## src/rtl/tx_frame_sched.sv

```systemverilog
// tx_frame_sched: snapshots NCH channel words on a sample strobe and streams them
// to a byte-wide UART as SYNC, SEQ, data bytes (MSB first per channel), CSUM.
module tx_frame_sched #(
    parameter int unsigned WIDTH     = 16,
    parameter int unsigned NCH       = 6,
    parameter logic [7:0]  SYNC_BYTE = 8'hA5
) (
    input  logic                   clk,
    input  logic                   rst_n,
    input  logic                   sample_stb,
    input  logic [NCH*WIDTH-1:0]   data_in,
    output logic [7:0]             tx_data,
    output logic                   tx_valid,
    input  logic                   tx_ready,
    output logic                   busy,
    output logic                   overrun,
    output logic [7:0]             overrun_cnt,
    output logic [7:0]             seq
);

    localparam int unsigned BPW   = WIDTH / 8;
    localparam int unsigned NB    = NCH * BPW;
    localparam int unsigned IDX_W = (NB > 1) ? $clog2(NB) : 1;
    localparam int unsigned DW    = NCH * WIDTH;

    typedef enum logic [2:0] {
        S_IDLE,
        S_SYNC,
        S_SEQ,
        S_DATA,
        S_CSUM
    } state_t;

    state_t             state, state_n;
    logic [IDX_W-1:0]   idx, idx_n;
    logic [7:0]         csum, csum_n;
    logic [7:0]         seq_n;
    logic [7:0]         tx_data_n;
    logic [DW-1:0]      snapshot;
    logic               capture_c;
    logic               xfer_c;
    logic               drop_c;
    logic [7:0]         byte_arr [NB];

    // Flatten the snapshot into frame byte order: channel ascending, MSB byte first.
    for (genvar gc = 0; gc < NCH; gc++) begin : g_ch
        for (genvar gb = 0; gb < BPW; gb++) begin : g_byte
            assign byte_arr[gc*BPW + gb] = snapshot[WIDTH*gc + WIDTH-1-8*gb -: 8];
        end
    end

    assign xfer_c = tx_valid & tx_ready;
    assign drop_c = sample_stb & (state != S_IDLE);

    // Next-state and next-byte selection; the byte for the next state is loaded on the
    // same edge as the transition so there is never a gap cycle.
    always_comb begin
        state_n   = state;
        idx_n     = idx;
        csum_n    = csum;
        seq_n     = seq;
        tx_data_n = tx_data;
        capture_c = 1'b0;
        case (state)
            S_IDLE: begin
                if (sample_stb) begin
                    state_n   = S_SYNC;
                    tx_data_n = SYNC_BYTE;
                    csum_n    = 8'h00;
                    capture_c = 1'b1;
                end
            end
            S_SYNC: begin
                if (xfer_c) begin
                    state_n   = S_SEQ;
                    tx_data_n = seq;
                end
            end
            S_SEQ: begin
                if (xfer_c) begin
                    state_n   = S_DATA;
                    idx_n     = '0;
                    csum_n    = csum + tx_data;
                    tx_data_n = byte_arr[0];
                end
            end
            S_DATA: begin
                if (xfer_c) begin
                    csum_n = csum + tx_data;
                    if (idx == IDX_W'(NB - 1)) begin
                        state_n   = S_CSUM;
                        tx_data_n = csum + tx_data;
                    end else begin
                        idx_n     = idx + IDX_W'(1);
                        tx_data_n = byte_arr[idx + IDX_W'(1)];
                    end
                end
            end
            S_CSUM: begin
                if (xfer_c) begin
                    state_n   = S_IDLE;
                    seq_n     = seq + 8'd1;
                    tx_data_n = 8'h00;
                end
            end
            default: state_n = S_IDLE;
        endcase
    end

    // Frame state, handshake outputs and snapshot.
    always_ff @(posedge clk or negedge rst_n) begin
        if (!rst_n) begin
            state    <= S_IDLE;
            idx      <= '0;
            csum     <= 8'h00;
            seq      <= 8'h00;
            tx_data  <= 8'h00;
            tx_valid <= 1'b0;
            busy     <= 1'b0;
            snapshot <= '0;
        end else begin
            state    <= state_n;
            idx      <= idx_n;
            csum     <= csum_n;
            seq      <= seq_n;
            tx_data  <= tx_data_n;
            tx_valid <= (state_n != S_IDLE);
            busy     <= (state_n != S_IDLE);
            if (capture_c) begin
                snapshot <= data_in;
            end
        end
    end

    // Dropped-strobe pulse and saturating counter.
    always_ff @(posedge clk or negedge rst_n) begin
        if (!rst_n) begin
            overrun     <= 1'b0;
            overrun_cnt <= 8'h00;
        end else begin
            overrun <= drop_c;
            if (drop_c && (overrun_cnt != 8'hFF)) begin
                overrun_cnt <= overrun_cnt + 8'd1;
            end
        end
    end

endmodule

```

## config.mk

```make
export PLATFORM = asap7
export DESIGN_NAME = tx_frame_sched
export DESIGN_NICKNAME = d
export VERILOG_FILES = /design/src/rtl/tx_frame_sched.sv
export SDC_FILE = /design/constraint.sdc
export NUM_CORES = 1
export LEC_CHECK = 0
export ABC_AREA = 1
export ABC_CLOCK_PERIOD_IN_PS = 290
export BUFFER_PORTS_ARGS = -buffer_cell BUFx2_ASAP7_75t_R
export CAP_MARGIN = 30
export CORE_ASPECT_RATIO = 0.75
export CORE_MARGIN = 0.75
export CORE_UTILIZATION = 36
export CORNER = BC
export DETAILED_ROUTE_END_ITERATION = 7
export PLACE_DENSITY_LB_ADDON = 0.3
export RECOVER_POWER = 25
export SLEW_MARGIN = 10
export SYNTH_ARGS = -nofsm -noshare
export SYNTH_HDL_FRONTEND = slang
export SYNTH_SLANG_ARGS = --single-unit
```

## constraint.sdc

```tcl
# times in ps, capacitances in fF
create_clock -name clk -period 290 [get_ports clk]
set_clock_uncertainty 20 [all_clocks]
set_input_delay 43.5 -clock clk [delete_from_list [all_inputs] [get_ports clk]]
set_output_delay 43.5 -clock clk [all_outputs]
set_load 1 [all_outputs]
```

## asap7_excerpts/config.mk

```make
# Some lines of asap7/config.mk
# The design's config.mk overrides what is set with ?=.
export DONT_USE_CELLS          = *x1p*_ASAP7* *xp*_ASAP7*
export DONT_USE_CELLS          += SDF* ICG*
export IO_PLACER_H             ?= M4
export IO_PLACER_V             ?= M5
export PLACE_DENSITY ?= 0.60
export MIN_ROUTING_LAYER       ?= M2
export MIN_CLK_ROUTING_LAYER   ?= M4
export MAX_ROUTING_LAYER       ?= M7
```

## asap7_excerpts/tech.lef

```lef
# Some lines of asap7/lef/asap7_tech_1x_201209.lef
LAYER M1
  TYPE ROUTING ;
  DIRECTION VERTICAL ;
  PITCH 0.036 ;
  WIDTH 0.018 ;
END M1
LAYER M2
  TYPE ROUTING ;
  DIRECTION HORIZONTAL ;
  WIDTH 0.018 ;
  PITCH 0.045 0.036 ;
END M2
LAYER M3
  TYPE ROUTING ;
  DIRECTION VERTICAL ;
  PITCH 0.036 ;
  WIDTH 0.018 ;
END M3
LAYER M4
  TYPE ROUTING ;
  DIRECTION HORIZONTAL ;
  PITCH 0.048 ;
  WIDTH 0.024 ;
END M4
LAYER M5
  TYPE ROUTING ;
  DIRECTION VERTICAL ;
  PITCH 0.048 ;
  WIDTH 0.024 ;
END M5
LAYER M6
  TYPE ROUTING ;
  DIRECTION HORIZONTAL ;
  PITCH 0.064 ;
  WIDTH 0.032 ;
END M6
LAYER M7
  TYPE ROUTING ;
  DIRECTION VERTICAL ;
  PITCH 0.064 ;
  WIDTH 0.032 ;
  TYPE ROUTING ;
  DIRECTION VERTICAL ;
END M7
# Some lines of asap7/lef/asap7sc7p5t_28_R_1x_220121a.lef
SITE asap7sc7p5t
  CLASS CORE ;
  SIZE 0.054 BY 0.270 ;
END asap7sc7p5t
```

## asap7_excerpts/setRC.tcl

```tcl
# Some lines of asap7/setRC.tcl
# kohm/um and fF/um, for estimates until the routed wires are extracted.
set_layer_rc -layer M2 -resistance 4.62311E-02 -capacitance 1.84542E-01
set_layer_rc -layer M3 -resistance 3.63251E-02 -capacitance 1.53955E-01
set_layer_rc -layer M4 -resistance 2.03083E-02 -capacitance 1.89434E-01
set_layer_rc -layer M5 -resistance 1.93005E-02 -capacitance 1.71593E-01
set_layer_rc -layer M6 -resistance 1.18619E-02 -capacitance 1.76146E-01
set_layer_rc -layer M7 -resistance 1.25311E-02 -capacitance 1.47030E-01
set_wire_rc -signal -resistance 3.23151E-02 -capacitance 1.73323E-01
set_wire_rc -clock -resistance 5.13971E-02 -capacitance 1.44549E-01
```

## asap7_excerpts/cells.lib

```liberty
/* Parts of the Liberty data used for synthesis and timing (excerpt, values as in the source). It
   holds, for a selection of cell families, the type with the most total area after synthesis of the
   first run. It also covers part of the worst setup path after synthesis of the first run. Some of
   that path's arcs have their delay table, in full. The other tables are samples, cut to their
   first index points. Units and nominal conditions, the same in each file, are given once.
   Everything else is left out. */
/* asap7/lib/NLDM/asap7sc7p5t_AO_RVT_FF_nldm_211120.lib.gz */
library (asap7sc7p5t_AO_RVT_FF_nldm_211120) {
  delay_model : table_lookup;
  capacitive_load_unit (1,ff);
  leakage_power_unit : "1pW";
  time_unit : "1ps";
  voltage_unit : "1V";
  nom_temperature : 0;
  nom_voltage : 0.77;
  operating_conditions (PVT_0P77V_0C) {
    process : 1;
    temperature : 0;
    voltage : 0.77;
  }
  lu_table_template (delay_template_7x7_x1) {
    variable_1 : input_net_transition;
    variable_2 : total_output_net_capacitance;
  }
  cell (AO21x1_ASAP7_75t_R) {
    area : 0.08748;
    leakage_power () {
      value : 82.0151;
    }
    pin (Y) {
      direction : output;
      function : "(A1 * A2) + (B)";
    }
    pin (A1) {
      direction : input;
      capacitance : 0.620008;
    }
    pin (A2) {
      direction : input;
      capacitance : 0.634173;
    }
    pin (B) {
      direction : input;
      capacitance : 0.634463;
    }
  }
  cell (AOI21x1_ASAP7_75t_R) {
    area : 0.11664;
    pin (Y) {
      direction : output;
      function : "(!A1 * !B) + (!A2 * !B)";
      timing () {
        related_pin : "A2";
        timing_sense : negative_unate;
        timing_type : combinational;
        cell_rise (delay_template_7x7_x1) {
          index_1 ("5, 10, 20, 40, 80, 160, 320");
          index_2 ("0.36, 0.72, 1.44, 2.88, 5.76, 11.52, 23.04");
          values ( \
            "6.61904, 7.57595, 9.43794, 13.1391, 20.4504, 35.0378, 64.2007", \
            "7.76555, 8.77546, 10.6628, 14.3608, 21.6687, 36.3202, 65.4578", \
            "9.39493, 10.5845, 12.7651, 16.7629, 24.143, 38.7732, 67.8957", \
            "11.7534, 13.1869, 15.8286, 20.4805, 28.7235, 43.594, 72.5818", \
            "15.2158, 17.0023, 20.3459, 26.1667, 36.0269, 52.7429, 82.5106", \
            "20.6427, 22.9044, 27.1395, 34.3163, 46.5634, 66.3428, 100.886", \
            "29.273, 32.1719, 37.6842, 47.0505, 62.379, 87.3435, 128.041" \
          );
        }
      }
    }
    pin (A1) {
      direction : input;
      capacitance : 1.23979;
    }
    pin (A2) {
      direction : input;
      capacitance : 1.08977;
    }
    pin (B) {
      direction : input;
      capacitance : 1.24162;
    }
  }
}
/* asap7/lib/NLDM/asap7sc7p5t_SIMPLE_RVT_FF_nldm_211120.lib.gz */
library (asap7sc7p5t_SIMPLE_RVT_FF_nldm_250407) {
  lu_table_template (delay_template_7x7) {
    variable_1 : input_net_transition;
    variable_2 : total_output_net_capacitance;
  }
  cell (AND3x4_ASAP7_75t_R) {
    area : 0.20412;
    pin (Y) {
      direction : output;
      function : "(A * B * C)";
      timing () {
        related_pin : "A";
        timing_sense : positive_unate;
        timing_type : combinational;
        cell_fall (delay_template_7x7) {
          index_1 ("5, 10, 20, 40, 80, 160, 320");
          index_2 ("2.88, 5.76, 11.52, 23.04, 46.08, 92.16, 184.32");
          values ( \
            "17.0091, 19.4807, 23.5707, 30.7913, 44.4853, 71.5278, 125.415", \
            "18.6699, 21.1227, 25.23, 32.4551, 46.1569, 73.1899, 127.084", \
            "21.9966, 24.4454, 28.5564, 35.7912, 49.5017, 76.5257, 130.418", \
            "27.5416, 30.0981, 34.3032, 41.593, 55.2894, 82.3179, 136.224", \
            "35.4011, 38.1602, 42.5561, 50.0237, 63.8802, 90.8769, 144.778", \
            "46.7162, 49.7926, 54.5712, 62.287, 76.2523, 103.268, 157.198", \
            "63.364, 66.8129, 72.1177, 80.4668, 94.6754, 121.648, 175.415" \
          );
        }
      }
    }
    pin (A) {
      direction : input;
      capacitance : 1.08526;
    }
    pin (B) {
      direction : input;
      capacitance : 1.04071;
    }
    pin (C) {
      direction : input;
      capacitance : 1.07619;
    }
  }
  cell (NOR2x1_ASAP7_75t_R) {
    area : 0.08748;
    cell_leakage_power : 45.8729;
    leakage_power () {
      value : 45.8729;
    }
    pin (Y) {
      direction : output;
      function : "(!A * !B)";
    }
    pin (A) {
      direction : input;
      capacitance : 1.08944;
    }
    pin (B) {
      direction : input;
      capacitance : 1.10419;
    }
  }
}
/* asap7/lib/NLDM/asap7sc7p5t_SEQ_RVT_FF_nldm_220123.lib */
library (asap7sc7p5t_SEQ_RVT_FF_nldm_220123) {
  power_lut_template (passive_power_template_7x1) {
    variable_1 : input_transition_time;
  }
  cell (DFFASRHQNx1_ASAP7_75t_R) {
    area : 0.37908;
    leakage_power () {
      value : 190.671;
    }
    pin (QN) {
      direction : output;
      function : "IQN";
    }
    pin (CLK) {
      direction : input;
      capacitance : 0.503152;
      internal_power () {
        when : "(!D * !RESETN * !SETN * !QN)";
        rise_power (passive_power_template_7x1) {
          index_1 ("5, 10, 20");
          values ( \
            "0.3345, 0.32966, 0.324972" \
          );
        }
      }
    }
    pin (D) {
      direction : input;
      capacitance : 0.623429;
    }
    pin (RESETN) {
      direction : input;
      capacitance : 0.802909;
    }
    pin (SETN) {
      direction : input;
      capacitance : 1.16446;
    }
    ff (IQN,IQNN) {
      clear : "!SETN";
      clocked_on : "CLK";
      next_state : "!D";
      preset : "!RESETN";
    }
  }
}
```

After elaboration in Yosys (flattened, before gate mapping) --
Cells that the tools add are included.
Storage, ports and cells: memories 0, memory bits (read-only) 0, logic and storage cells 68, memory bits (writable) 0, latch bits 0, output and inout port bits 27, register bits 137, input port bits 100
Cells by class: muxes and demuxes 26, div/mod/pow operators 0, add/sub/neg operators 4, bitwise operators 3, shifts and indexed selects 0, equality and inequality tests 13, magnitude comparators 1, reduce and logical (&&, ||, !) cells 12, multiply operators 0
Operator list (count):
- 8-bit two-way mux | 10
- 8-bit one-hot mux with 5 select lines | 1
- 8-bit binary-select mux with 4-bit select | 1
- 3-bit two-way mux | 6
- 8-bit by 1-bit adder with 8-bit output (second input constant) | 2
- 8-bit one-hot mux with 2 select lines | 1
- 3-bit one-hot mux with 5 select lines | 1
- 4-bit two-way mux | 3
- 2-bit != test (second input constant) | 6
- 8-bit adder | 1
- 8-bit != test (second input constant) | 1
- 4-bit one-hot mux with 2 select lines | 1
- 3-bit by 2-bit == test with 1-bit output (second input constant) | 2
- 6-bit AND reduction | 1
- 3-bit nonzero test | 2
- 5-bit greater-or-equal comparator (second input constant) | 1
- 4-bit NOT with 5-bit output | 1
- 5-bit nonzero test | 1
- 4-bit by 1-bit adder with 4-bit output (second input constant) | 1
- 4-bit == test (second input constant) | 1
- 4-bit AND reduction | 1
- 2-bit nonzero test | 2
- 3-bit by 1-bit == test with 1-bit output (second input constant) | 1
- 3-bit == test (second input constant) | 1
- 8 further kinds | 10

Longest topological paths before layout --
Gate-level depths: netlist of the first run.
depth in word-level cells 8, gate-level depth with buffers 10, depth with buffers taken out 9

Least setup slack after synthesis of the first run --
No wires, ideal clock.
path kind reg2reg, start register state[2], end register tx_data[6], buffers on the path 1, clock period less this slack 218.7 ps, cell stages (with the launch flop) 9, slack 71.3 ps, required time 254.9 ps, arrival time 183.7 ps, library setup time 15.1 ps, cells stage by stage DFFASRHQNx1 INVx3 AND3x4 NAND2x1 AOI21x1 BUFx4f NAND2x1 AOI21x1 AOI21x1
On the way: longest elaborated chain between the ends 3, elaborated cells on any way between the ends 13, those cells by class eq/ne (9); mux (1); reduce/logical (3)
RTL lines:
- start, declared | line 34 | state_t state, state_n;
- start signal, assigned | line 122 | state <= state_n;
- 3-bit == test, or another cell as far along | line 64 | case (state)
- 5-bit nonzero test (no source line) or 2-bit != test (tied branches)
- 6-bit AND reduction (no source line)
- end signal, assigned | line 126 | tx_data <= tx_data_n;
- end, declared | line 12 | output logic [7:0] tx_data,
Several ways; a longest one is shown, not always the timed one. A chain may end at the register's enable or synchronous reset.

Worst setup path in the final report of the first run --
start register idx[0], end register tx_data[7]
On the way: longest elaborated chain between the ends 8, elaborated cells on any way between the ends 9, those cells by class add/sub (1); eq/ne (1); mux (6); bitwise (1)
RTL lines:
- start, declared | line 35 | logic [IDX_W-1:0] idx, idx_n;
- start signal, assigned | line 123 | idx <= idx_n;
- 4-bit by 1-bit adder with 4-bit output | line 95 | tx_data_n = byte_arr[idx + IDX_W'(1)];
- 4-bit NOT with 5-bit output (not written as such) | line 95
- 8-bit binary-select mux with 4-bit select | line 95
- 8-bit two-way mux (not written as such) (2 in series) | line 95
- 8-bit two-way mux (*) | line 90 | if (idx == IDX_W'(NB - 1)) begin
- 8-bit two-way mux (*) | line 88 | if (xfer_c) begin
- 8-bit one-hot mux with 5 select lines (*) | line 64
Every way passes the cells marked *; elsewhere a longest branch is shown, timed or not. The select of a mux whose other input is x is not followed.

The excerpt's cells in the synthesized netlist of the first run --
Instances and area:
- DFFASRHQNx1 | count 137, area of all instances 51.934 sq um
- NOR2x1 | count 142, area of all instances 12.422 sq um
- AO21x1 | count 106, area of all instances 9.273 sq um
- AOI21x1 | count 33, area of all instances 3.849 sq um
- AND3x4 | count 2, area of all instances 0.408 sq um
- other types (32) | count 353, area of all instances 34.759 sq um
- total | count 773, area of all instances 112.645 sq um

Worst setup path after synthesis of the first run, arc by arc --
No wires, ideal clock.
Start of the path: path kind reg2reg, clock arrival at the launching flip-flop 0.0 ps
Arc by arc:
- DFFASRHQNx1 | timing arc CLK -> QN, edges rise -> rise, input transition 0.0 ps, fanout 7, output load 6.18 fF, arc delay 55.6 ps, arrival at the output 55.6 ps
- INVx3 | timing arc A -> Y, edges rise -> fall, input transition 46.2 ps, fanout 4, output load 3.91 fF, arc delay 12.5 ps, arrival at the output 68.1 ps
- AND3x4 | timing arc A -> Y, edges fall -> fall, input transition 15.9 ps, fanout 3, output load 2.38 fF, arc delay 20.2 ps, arrival at the output 88.3 ps
- NAND2x1 | timing arc B -> Y, edges fall -> rise, input transition 8.7 ps, fanout 4, output load 3.30 fF, arc delay 14.6 ps, arrival at the output 102.9 ps
- AOI21x1 | timing arc A2 -> Y, edges rise -> fall, input transition 25.0 ps, fanout 7, output load 7.83 fF, arc delay 24.3 ps, arrival at the output 127.2 ps
- BUFx4f | timing arc A -> Y, edges fall -> fall, input transition 40.2 ps, fanout 10, output load 10.45 fF, arc delay 27.6 ps, arrival at the output 154.9 ps
- NAND2x1 | timing arc B -> Y, edges fall -> rise, input transition 17.2 ps, fanout 1, output load 1.24 fF, arc delay 11.3 ps, arrival at the output 166.2 ps
- AOI21x1 | timing arc B -> Y, edges rise -> fall, input transition 14.4 ps, fanout 1, output load 1.09 fF, arc delay 8.2 ps, arrival at the output 174.4 ps
- AOI21x1 | timing arc A2 -> Y, edges fall -> rise, input transition 14.5 ps, fanout 1, output load 0.62 fF, arc delay 9.3 ps, arrival at the output 183.7 ps
At the end point: arrival time 183.7 ps, required time 254.9 ps, slack 71.3 ps

==> impl_metrics.yaml, run 1 <==
status:
  outcome: "completed"
clocking:
  numCtsBuffers: 17
  cts_tree: "done"
  cts_root_buf: "BUFx4"
  post_cts_resize_count: 0
  clock_sinks: 137
  clk_latency_ps: 64
  cts_setup_buffers: 0
  path_clk_slew_ps: 13
  clk_path_buf_depth: 2
  h-tree-depth: 4
route:
  via_per_inst: 6.39
  dr.pass1.iters: 3
  ant_nets: 0
  drc: 0
  wire_per_inst_um: 1.97
  initialDrtViolationCount: 224
  dr.max_layer_used: "M5"
  dr_wl_m4_um: 237
  drt-m2-wl_um: 1220
  dr_wl_m3_um: 1300
  vias: 9156
  routed_wl_um: 2820
power_and_ir_drop:
  peakVddDrop_v: 0.00774
  powerDensity_nw_per_um2: 29300
  p_leak_nw: 79.6
yosys:
  yosysTopAreaCell: "DFFASRHQNx1"
  yosys-top-cells-count: "NOR2x1 (142), DFFASRHQNx1 (137), AO21x1 (106)"
  synth_most_common_cell: "NOR2x1"
  ys_ff_latch: 137
  postSynth.asyncResetShare: 1.00
  synth_ff_type: "DFFASRHQNx1"
  synth_cell_types: 37
  synth.top_cell.area_share: 0.461
  netlist_area_um2: 113
  avgSynthCellArea_um2: 0.146
  synthCells: 773
  yosysWarnings: 1
  synth_area_leaders: "DFFASRHQNx1 (46%), NOR2x1 (11%), AO21x1 (8.2%), OAI21x1 (4.7%), AOI21x1 (3.4%)"
  synth-seq-area-share: 0.461
floorplan:
  die_w_um: 21.9
  die_h_um: 16.8
  rows: 56
  die-area_um2: 369
  coreArea_um2: 309
  io_pins: 127
  initial_core_util: 0.365
timing:
  slew_headroom: 0.0586
  whs_ps: 3.13
  hold_viol_final: 0
  setup_tns_ps: 0
  final_max_slew_viol_count: 0
  setup_viol: 0
  rsz0062_at_grt: "no"
  tightest_slew_ps: 301
  period_minus_slack_ps: 260
  period_share: 0.897
  fin_ws_ps: 29.8
  fmax_ghz: 3.84
worst_setup_path:
  path_buf_inv: 2
  r2r_slack_ps: 30
  r2r_cells: 9
  crit_type: "reg -> reg"
  crit_family: "simple AND/OR/NAND/NOR gates"
  cp_max_fo: 15
  crit_required_ps: 318
  crit_chain: "BUFx3 > NAND2x2 > INVx2 > NOR2x2 > AND2x2 > OAI21x1 > OAI21x1 > AOI21x1 > AOI21x1"
  r2r-end: "tx_data[7]"
  cp.arrival_ps: 288
  end_kind: "register"
  rr_startpoint: "idx[0]"
  slowest_delay_ps: 49
  cp_slowest_cell: "DFFASRHQNx1"
  startpoint_type: "register"
hold_path:
  holdCritPathClass: "in -> reg"
  hp-start: "sample_stb"
  worst_hold_path.endpoint: "snapshot[71]"
  min_path_cells: 3
job:
  max_cap_viol_count: 0
grt:
  grtUsageTotal: 0.0949
  grt_pass1_wl_um: 4380
  grt_max_degree: 74
  first_global_vias: 8505
  grt-ovfl-total: 0
cells_and_area:
  seq_area_um2: 51.9
  drive_gt1_frac: 0.396
  fill_cells: 1637
  multi_input_area_um2: 53.8
  layout.nets: 1408
  antenna_cells: 0
  syn_to_final_growth_pct: 37.7
placed_design:
  dp_slack_ps: 36.3
  gp_congestion: 0.568
  port_buffers: 126
  hpwlAfterDp_um: 2030
==> final cells by class <==
cell class,instances,share of cell area
multi-input combinational,515,0.347
sequential,137,0.335
timing repair buffer,418,0.201
tie,137,0.0386
clock buffer,23,0.0286
inverter,81,0.0241
tap,112,0.0211
clock inverter,9,0.00470
==> flip-flops by register name, summed over array words and instances, names as in the netlist, 3 cells and up <==
register     cells
csum             8
idx              4
overrun_cnt      8
seq              8
snapshot        96
state            3
tx_data          8
==> logic make-up (layout without fill, tap and decap cells) <==
| group | count (synthesis) | count (layout) | synth area share |
|---|---|---|---|
| AND/OR/NAND/NOR | 247 | 247 | 0.205 |
| adder cells (fa/ha/maj) | 1 | 1 | 0.00181 |
| buffers and inverters | 120 | 531 | 0.0617 |
| XOR/XNOR | 22 | 22 | 0.0313 |
| other | 1 | 137 | 0.000388 |
| AO/OA/AOI/OAI | 245 | 245 | 0.239 |
| flip-flops | 137 | 137 | 0.461 |
==> worst max-delay path by stage <==
stage,cells after the start,start,endpoint
after floorplan,8,state[2],tx_data[6]
after global placement,9,idx[0],tx_data[7]
after detailed placement,9,idx[0],tx_data[7]
after CTS,9,idx[0],tx_data[7]
after global routing,9,idx[0],tx_data[7]
final,9,idx[0],tx_data[7]
==> per-stage QoR <==
stage	instances	area, µm²	utilization	power (mW)
final	1432	155	0.503	4.54
after global routing	1432	155	0.503	4.70
after CTS	1389	152	0.493	4.51
after detailed placement	1123	130	0.421	3.45
after global placement	1123	130	0.421	3.45
after floorplan	909	119	-	3.14
==> worst reg2reg max path, stage by stage, from the launching register on <==
cell,delay (ps)
DFFASRHQNx1,49
BUFx3,30
NAND2x2,29
INVx2,21
NOR2x2,29
AND2x2,27
OAI21x1,7
OAI21x1,12
AOI21x1,9
AOI21x1,10
==> where the power goes <==
part	switching (mW)	internal, mW
sequential	0.320	1.14
combinational	1.21	1.12
clock	0.309	0.440
==> what timing repair did <==
| action | 4_1_cts | 5_1_grt |
|---|---|---|
| setup endpoints to repair | 0 | 0 |
| endpoints found under the hold margin | 234 | 131 |
| hold buffers | 234 | 43 |
==> cell usage in the layout (no fill, tap or decap), drive strengths merged, types with 2 or more instances in the layout <==
cell	count
AOI22	24
OR4	4
NOR2	147
AND3	31
OAI21	45
NAND3	5
OR2	2
AO32	6
OA22	6
BUF	441
AND2	10
AOI211	7
XNOR2	2
NOR3	2
NAND2	45
AOI21	33
INV	90
AO21	106
XOR2	20
OAI22	7
TIEHI	137
OA21	9
DFFASRHQN	137
==> routing by layer <==
layer | track usage | vias to the layer above
M5 | 0.0189 | 0
M4 | 0.0308 | 93
M6 | 0 | 0
M7 | 0 | -
M3 | 0.177 | 494
M1 | - | 3489
M2 | 0.240 | 5080
Note: power is estimated with default switching activity, not from simulation.
==> inputs of run 2 (changes only) <==
--- a/config.mk
+++ b/config.mk
@@ -10,7 +10,6 @@
 export BUFFER_PORTS_ARGS = -buffer_cell BUFx2_ASAP7_75t_R
 export CAP_MARGIN = 30
 export CORE_ASPECT_RATIO = 0.75
-export CORE_MARGIN = 0.75
 export CORE_UTILIZATION = 36
 export CORNER = BC
 export DETAILED_ROUTE_END_ITERATION = 7
==> run 2 against run 1 <==
Die area increased by 5.3%. Critical endpoint is now snapshot[44]. Non-clock buffer count increased by 3. Sequential power about the same. Register-to-register slack got worse by 3 ps. Clock power increased by 0.9%. Power about the same. Final cell count increased by 0.14%. Combinational power about the same. Flip-flop and latch count unchanged.
==> impl_metrics.yaml, run 2 (same netlist as run 1, synthesis figures left out) <==
placed_design:
  hpwlAfterDp_um: 2070
  port_buffers: 126
  gp_congestion: 0.595
  dpl_cell_area_um2: 130
  dp_slack_ps: 52.4
floorplan:
  initial_core_util: 0.366
  die-area_um2: 388
  die_w_um: 22.4
  rows: 56
  coreArea_um2: 308
  die_h_um: 17.3
  io_pins: 127
timing:
  period_share: 0.909
  setup_tns_ps: 0
  fin_ws_ps: 26.3
  hold_viol_final: 0
  setup_viol: 0
  slew_headroom: 0.500
  rsz0062_at_grt: "no"
  period_minus_slack_ps: 264
  fmax_ghz: 3.79
  tightest_slew_ps: 160
  final_max_slew_viol_count: 0
  whs_ps: 3.83
worst_setup_path:
  crit_chain: "AND2x2 > AND3x4 > BUFx6f > NOR2x1 > AO21x1 > BUFx2"
  crit_required_ps: 319
  end_kind: "register"
  cp.arrival_ps: 293
  rr_startpoint: "state[1]"
  cp_slowest_cell: "DFFASRHQNx1"
  slowest_delay_ps: 58
  startpoint_type: "register"
  r2r_cells: 6
  critPathLaunch: "state[1]"
  crit_type: "reg -> reg"
  cp_max_fo: 62
power_and_ir_drop:
  intPower_mw: 2.71
  p_sw_frac: 0.404
  peakVddDrop_v: 0.00869
  power.switching_mw: 1.84
  pwr-share-clk: 0.166
  powerDensity_nw_per_um2: 29300
  power_frac_seq: 0.323
  p_leak_nw: 79.5
  p_comb_frac: 0.511
clocking:
  cts_tree: "done"
  path_clk_slew_ps: 12
  cts_setup_buffers: 0
  clk_path_buf_depth: 2
  clock_sinks: 137
  numCtsBuffers: 17
  clk_latency_ps: 65
  h-tree-depth: 4
  cts_root_buf: "BUFx4"
grt:
  first_global_vias: 8448
  grt-ovfl-total: 0
  grt_max_degree: 63
  grtUsageTotal: 0.0901
  grt_pass1_wl_um: 4400
cells_and_area:
  final_area_um2: 155
  drive_gt1_frac: 0.397
  largest_register_ffs: 96
  syn_to_final_growth_pct: 37.7
  final_cell_mix: "BUFx2 (409), NOR2x1 (142), DFFASRHQNx1 (137), TIEHIx1 (137), AO21x1 (106)"
  top_register: "snapshot"
  final_common_cell: "BUFx2"
  antenna_cells: 0
  layout.nets: 1411
  fin_util: 0.504
route:
  ant_nets: 0
  dr.pass1.iters: 4
  routed_wl_um: 2850
  wire_per_inst_um: 1.98
  drc: 0
  vias: 9097
  initialDrtViolationCount: 218
  via_per_inst: 6.34
status:
  outcome: "completed"
hold_path:
  holdCritPathClass: "in -> reg"
  min_path_cells: 4
  hp-start: "tx_ready"
job:
  max_cap_viol_count: 0
[run 2: cell types whose count changed in the layout (fill, tap and decap cells not counted)]
cell and change:
BUFx10 +1, BUFx2 +2, BUFx24 -1, BUFx8 +1, INVx3 -4, INVx4 +3
[run 2: power by group through the flow]
stage	Combinational [mW]	Clock [mW]	Sequential (mW)
detailed placement	1.97	0	1.47
floorplan	1.72	0	1.41
global placement	1.96	0	1.48
global route	2.43	0.788	1.48
finish	2.32	0.756	1.47
CTS	2.29	0.762	1.46
[run 2: final timing paths]
path | to | slack [ps]
hold / removal | state[2] | 4
setup / recovery | snapshot[44] | 26
min in group asynchronous | snapshot[12] | 27
setup reg to reg | snapshot[44] | 26
hold reg to reg | seq[6] | 20
max in group asynchronous | snapshot[91] | 166
[run 2: routing by layer]
metal / vias to the layer above / global-route usage / wire length [µm] / part of all wire
M7: - / 0 / 0 / 0
M6: 0 / 0 / 0 / 0
M3: 591 / 0.160 / 1280 / 0.45
M2: 4922 / 0.229 / 1180 / 0.42
M1: 3494 / - / - / -
M4: 90 / 0.0368 / 317 / 0.11
M5: 0 / 0.0203 / 68 / 0.024
[run 2: what timing repair did]
action / CTS / global route
endpoints found under the hold margin: 126 / 22
resized for setup: 0 / 0
hold buffers: 234 / 46
[run 2: layout make-up]
cell class,count,area [µm²]
timing repair buffer,421,31.2
inverter,81,3.73
fill,1569,153
clock inverter,8,0.700
sequential,137,51.9
tap,112,3.27
clock buffer,23,4.53
tie,137,5.99
multi-input combinational,515,53.8
[run 2: stage by stage]
step	std cells	total power, mW
2_1_floorplan	909	3.14
3_3_place_gp	1122	3.44
3_5_place_dp	1123	3.45
4_1_cts	1388	4.51
5_1_grt	1434	4.70
6_report	1434	4.55
[run 2: critical path: cells and delay by family (launching register included)]
kind	cells	cell delay, ps
AOI/OAI and AO/OA	1	15
buffers and inverters	2	44
DFF	1	58
and+or+nand+nor	3	75
==> inputs of run 3 (changes only) <==
--- a/config.mk
+++ b/config.mk
@@ -15,6 +15,7 @@
 export DETAILED_ROUTE_END_ITERATION = 7
 export PLACE_DENSITY_LB_ADDON = 0.3
 export RECOVER_POWER = 25
+export REMOVE_ABC_BUFFERS = 1
 export SLEW_MARGIN = 10
 export SYNTH_ARGS = -nofsm -noshare
 export SYNTH_HDL_FRONTEND = slang
==> run 3 against run 2 <==
Combinational power barely moved. Flip-flop and latch count is the same. Register-to-register slack got worse by 9 ps. Count of clock-buffer cells in the layout fell by 5.
==> impl_metrics.yaml, run 3 (same netlist as run 1, synthesis figures left out) <==
route:
  via_per_inst: 6.41
  drc: 0
  vias: 9196
  initialDrtViolationCount: 251
  wire_per_inst_um: 1.96
  dr.pass1.iters: 4
  ant_nets: 0
  routed_wl_um: 2820
floorplan:
  die_h_um: 17.3
  coreArea_um2: 308
  rows: 56
  die_w_um: 22.4
  io_pins: 127
  initial_core_util: 0.366
  die-area_um2: 388
power_and_ir_drop:
  p_leak_nw: 79.4
  powerDensity_nw_per_um2: 28900
  peakVddDrop_v: 0.00809
grt:
  grt-ovfl-total: 0
  grt_max_degree: 66
  grt_util_m4: 0.0265
  grt_pass1_wl_um: 4400
  grt_util_m3: 0.165
  first_global_vias: 8403
  grt_use_m2: 0.228
  gr-max-usage-layer: "M2"
  grtUsageTotal: 0.0888
timing:
  setup_viol: 0
  fmax_ghz: 3.67
  rsz0062_at_grt: "no"
  fin_ws_ps: 17.6
  period_share: 0.939
  final_max_slew_viol_count: 0
  period_minus_slack_ps: 272
  tightest_slew_ps: 246
  hold_viol_final: 0
  slew_headroom: 0.231
placed_design:
  dpl_cell_area_um2: 130
  gp_congestion: 0.565
  hpwlAfterDp_um: 2030
  dp_slack_ps: 26.7
  port_buffers: 126
status:
  outcome: "completed"
cells_and_area:
  largest_register_ffs: 96
  antenna_cells: 0
  final_cell_mix: "BUFx2 (407), NOR2x1 (142), DFFASRHQNx1 (137), TIEHIx1 (137), AO21x1 (106)"
  syn_to_final_growth_pct: 37.9
  layout.nets: 1411
  top_register: "snapshot"
  final_area_um2: 155
  fill_cells: 1603
  drive_gt1_frac: 0.398
  final_common_cell: "BUFx2"
worst_setup_path:
  cp_slowest_cell: "DFFASRHQNx1"
  startpoint_type: "register"
  crit_required_ps: 318
  end_kind: "register"
  cp.arrival_ps: 301
  crit_type: "reg -> reg"
  crit_chain: "NOR2x2 > NAND2x2 > XOR2x2 > OAI21x1 > OAI21x1 > AOI21x1 > AOI21x1"
  path_buf_inv: 0
  crit_family: "flip-flops"
  slowest_delay_ps: 73
  cp_max_fo: 9
clocking:
  numCtsBuffers: 17
  post_cts_resize_count: 0
  clock_sinks: 137
  cts_root_buf: "BUFx4"
  clk_path_buf_depth: 2
  clk_latency_ps: 66
  cts_tree: "done"
  h-tree-depth: 4
  path_clk_slew_ps: 13
job:
  max_cap_viol_count: 0
hold_path:
  holdCritPathClass: "in -> reg"
run 3: stage by stage:
stage          power, mW  hold WS (ps)   util  instances  TNS [ps]
6_report            4.49          2.18  0.505       1435         0
4_1_cts             4.46         -27.7  0.494       1389         0
3_3_place_gp        3.43          19.1  0.421       1124         0
2_1_floorplan       3.21          6.60      -        870    -30747
5_1_grt             4.65         0.464  0.505       1435         0
3_5_place_dp        3.44          19.8  0.422       1125         0
run 3: final cells by class:
class / count / area, µm² / share of cell area
tie: 137 / 5.99 / 0.0386
tap: 112 / 3.27 / 0.0210
clock buffer: 18 / 3.54 / 0.0228
clock inverter: 14 / 1.79 / 0.0115
multi-input combinational: 515 / 53.8 / 0.347
sequential: 137 / 51.9 / 0.334
inverter: 81 / 3.73 / 0.0240
timing repair buffer: 421 / 31.2 / 0.201
run 3: power by group:
group / total (mW) / internal, mW / switching, mW
clock: 0.717 / 0.377 / 0.339
sequential: 1.46 / 1.14 / 0.314
combinational: 2.32 / 1.12 / 1.20
run 3: routing by layer:
metal | wire length [µm] | part of all wire
M3 | 1320 | 0.47
M2 | 1190 | 0.42
M4 | 245 | 0.087
M5 | 60 | 0.021
M6 | 0 | 0
M7 | 0 | 0
run 3: final timing paths:
check | cells past startpoint | slack, ps | endpoint | from
worst max-delay path | 7 | 18 | tx_data[5] | idx[1]
worst min-delay path | 4 | 2 | state[2] | tx_ready
worst max register to register | 7 | 18 | tx_data[5] | idx[1]
worst min register to register | 1 | 20 | seq[6] | seq[6]
max in group asynchronous | 6 | 117 | snapshot[36] | rst_n
min in group asynchronous | 5 | 6 | csum[2] | rst_n
run 3: what timing repair did:
action,CTS,global route
hold buffers,232,46
endpoints found under the hold margin,234,21
setup buffers,0,0
run 3: tightest hold or removal path, stage by stage:
cell and delay [ps]:
BUFx2 10, BUFx2 13, NAND2x2 10, OA22x2 21
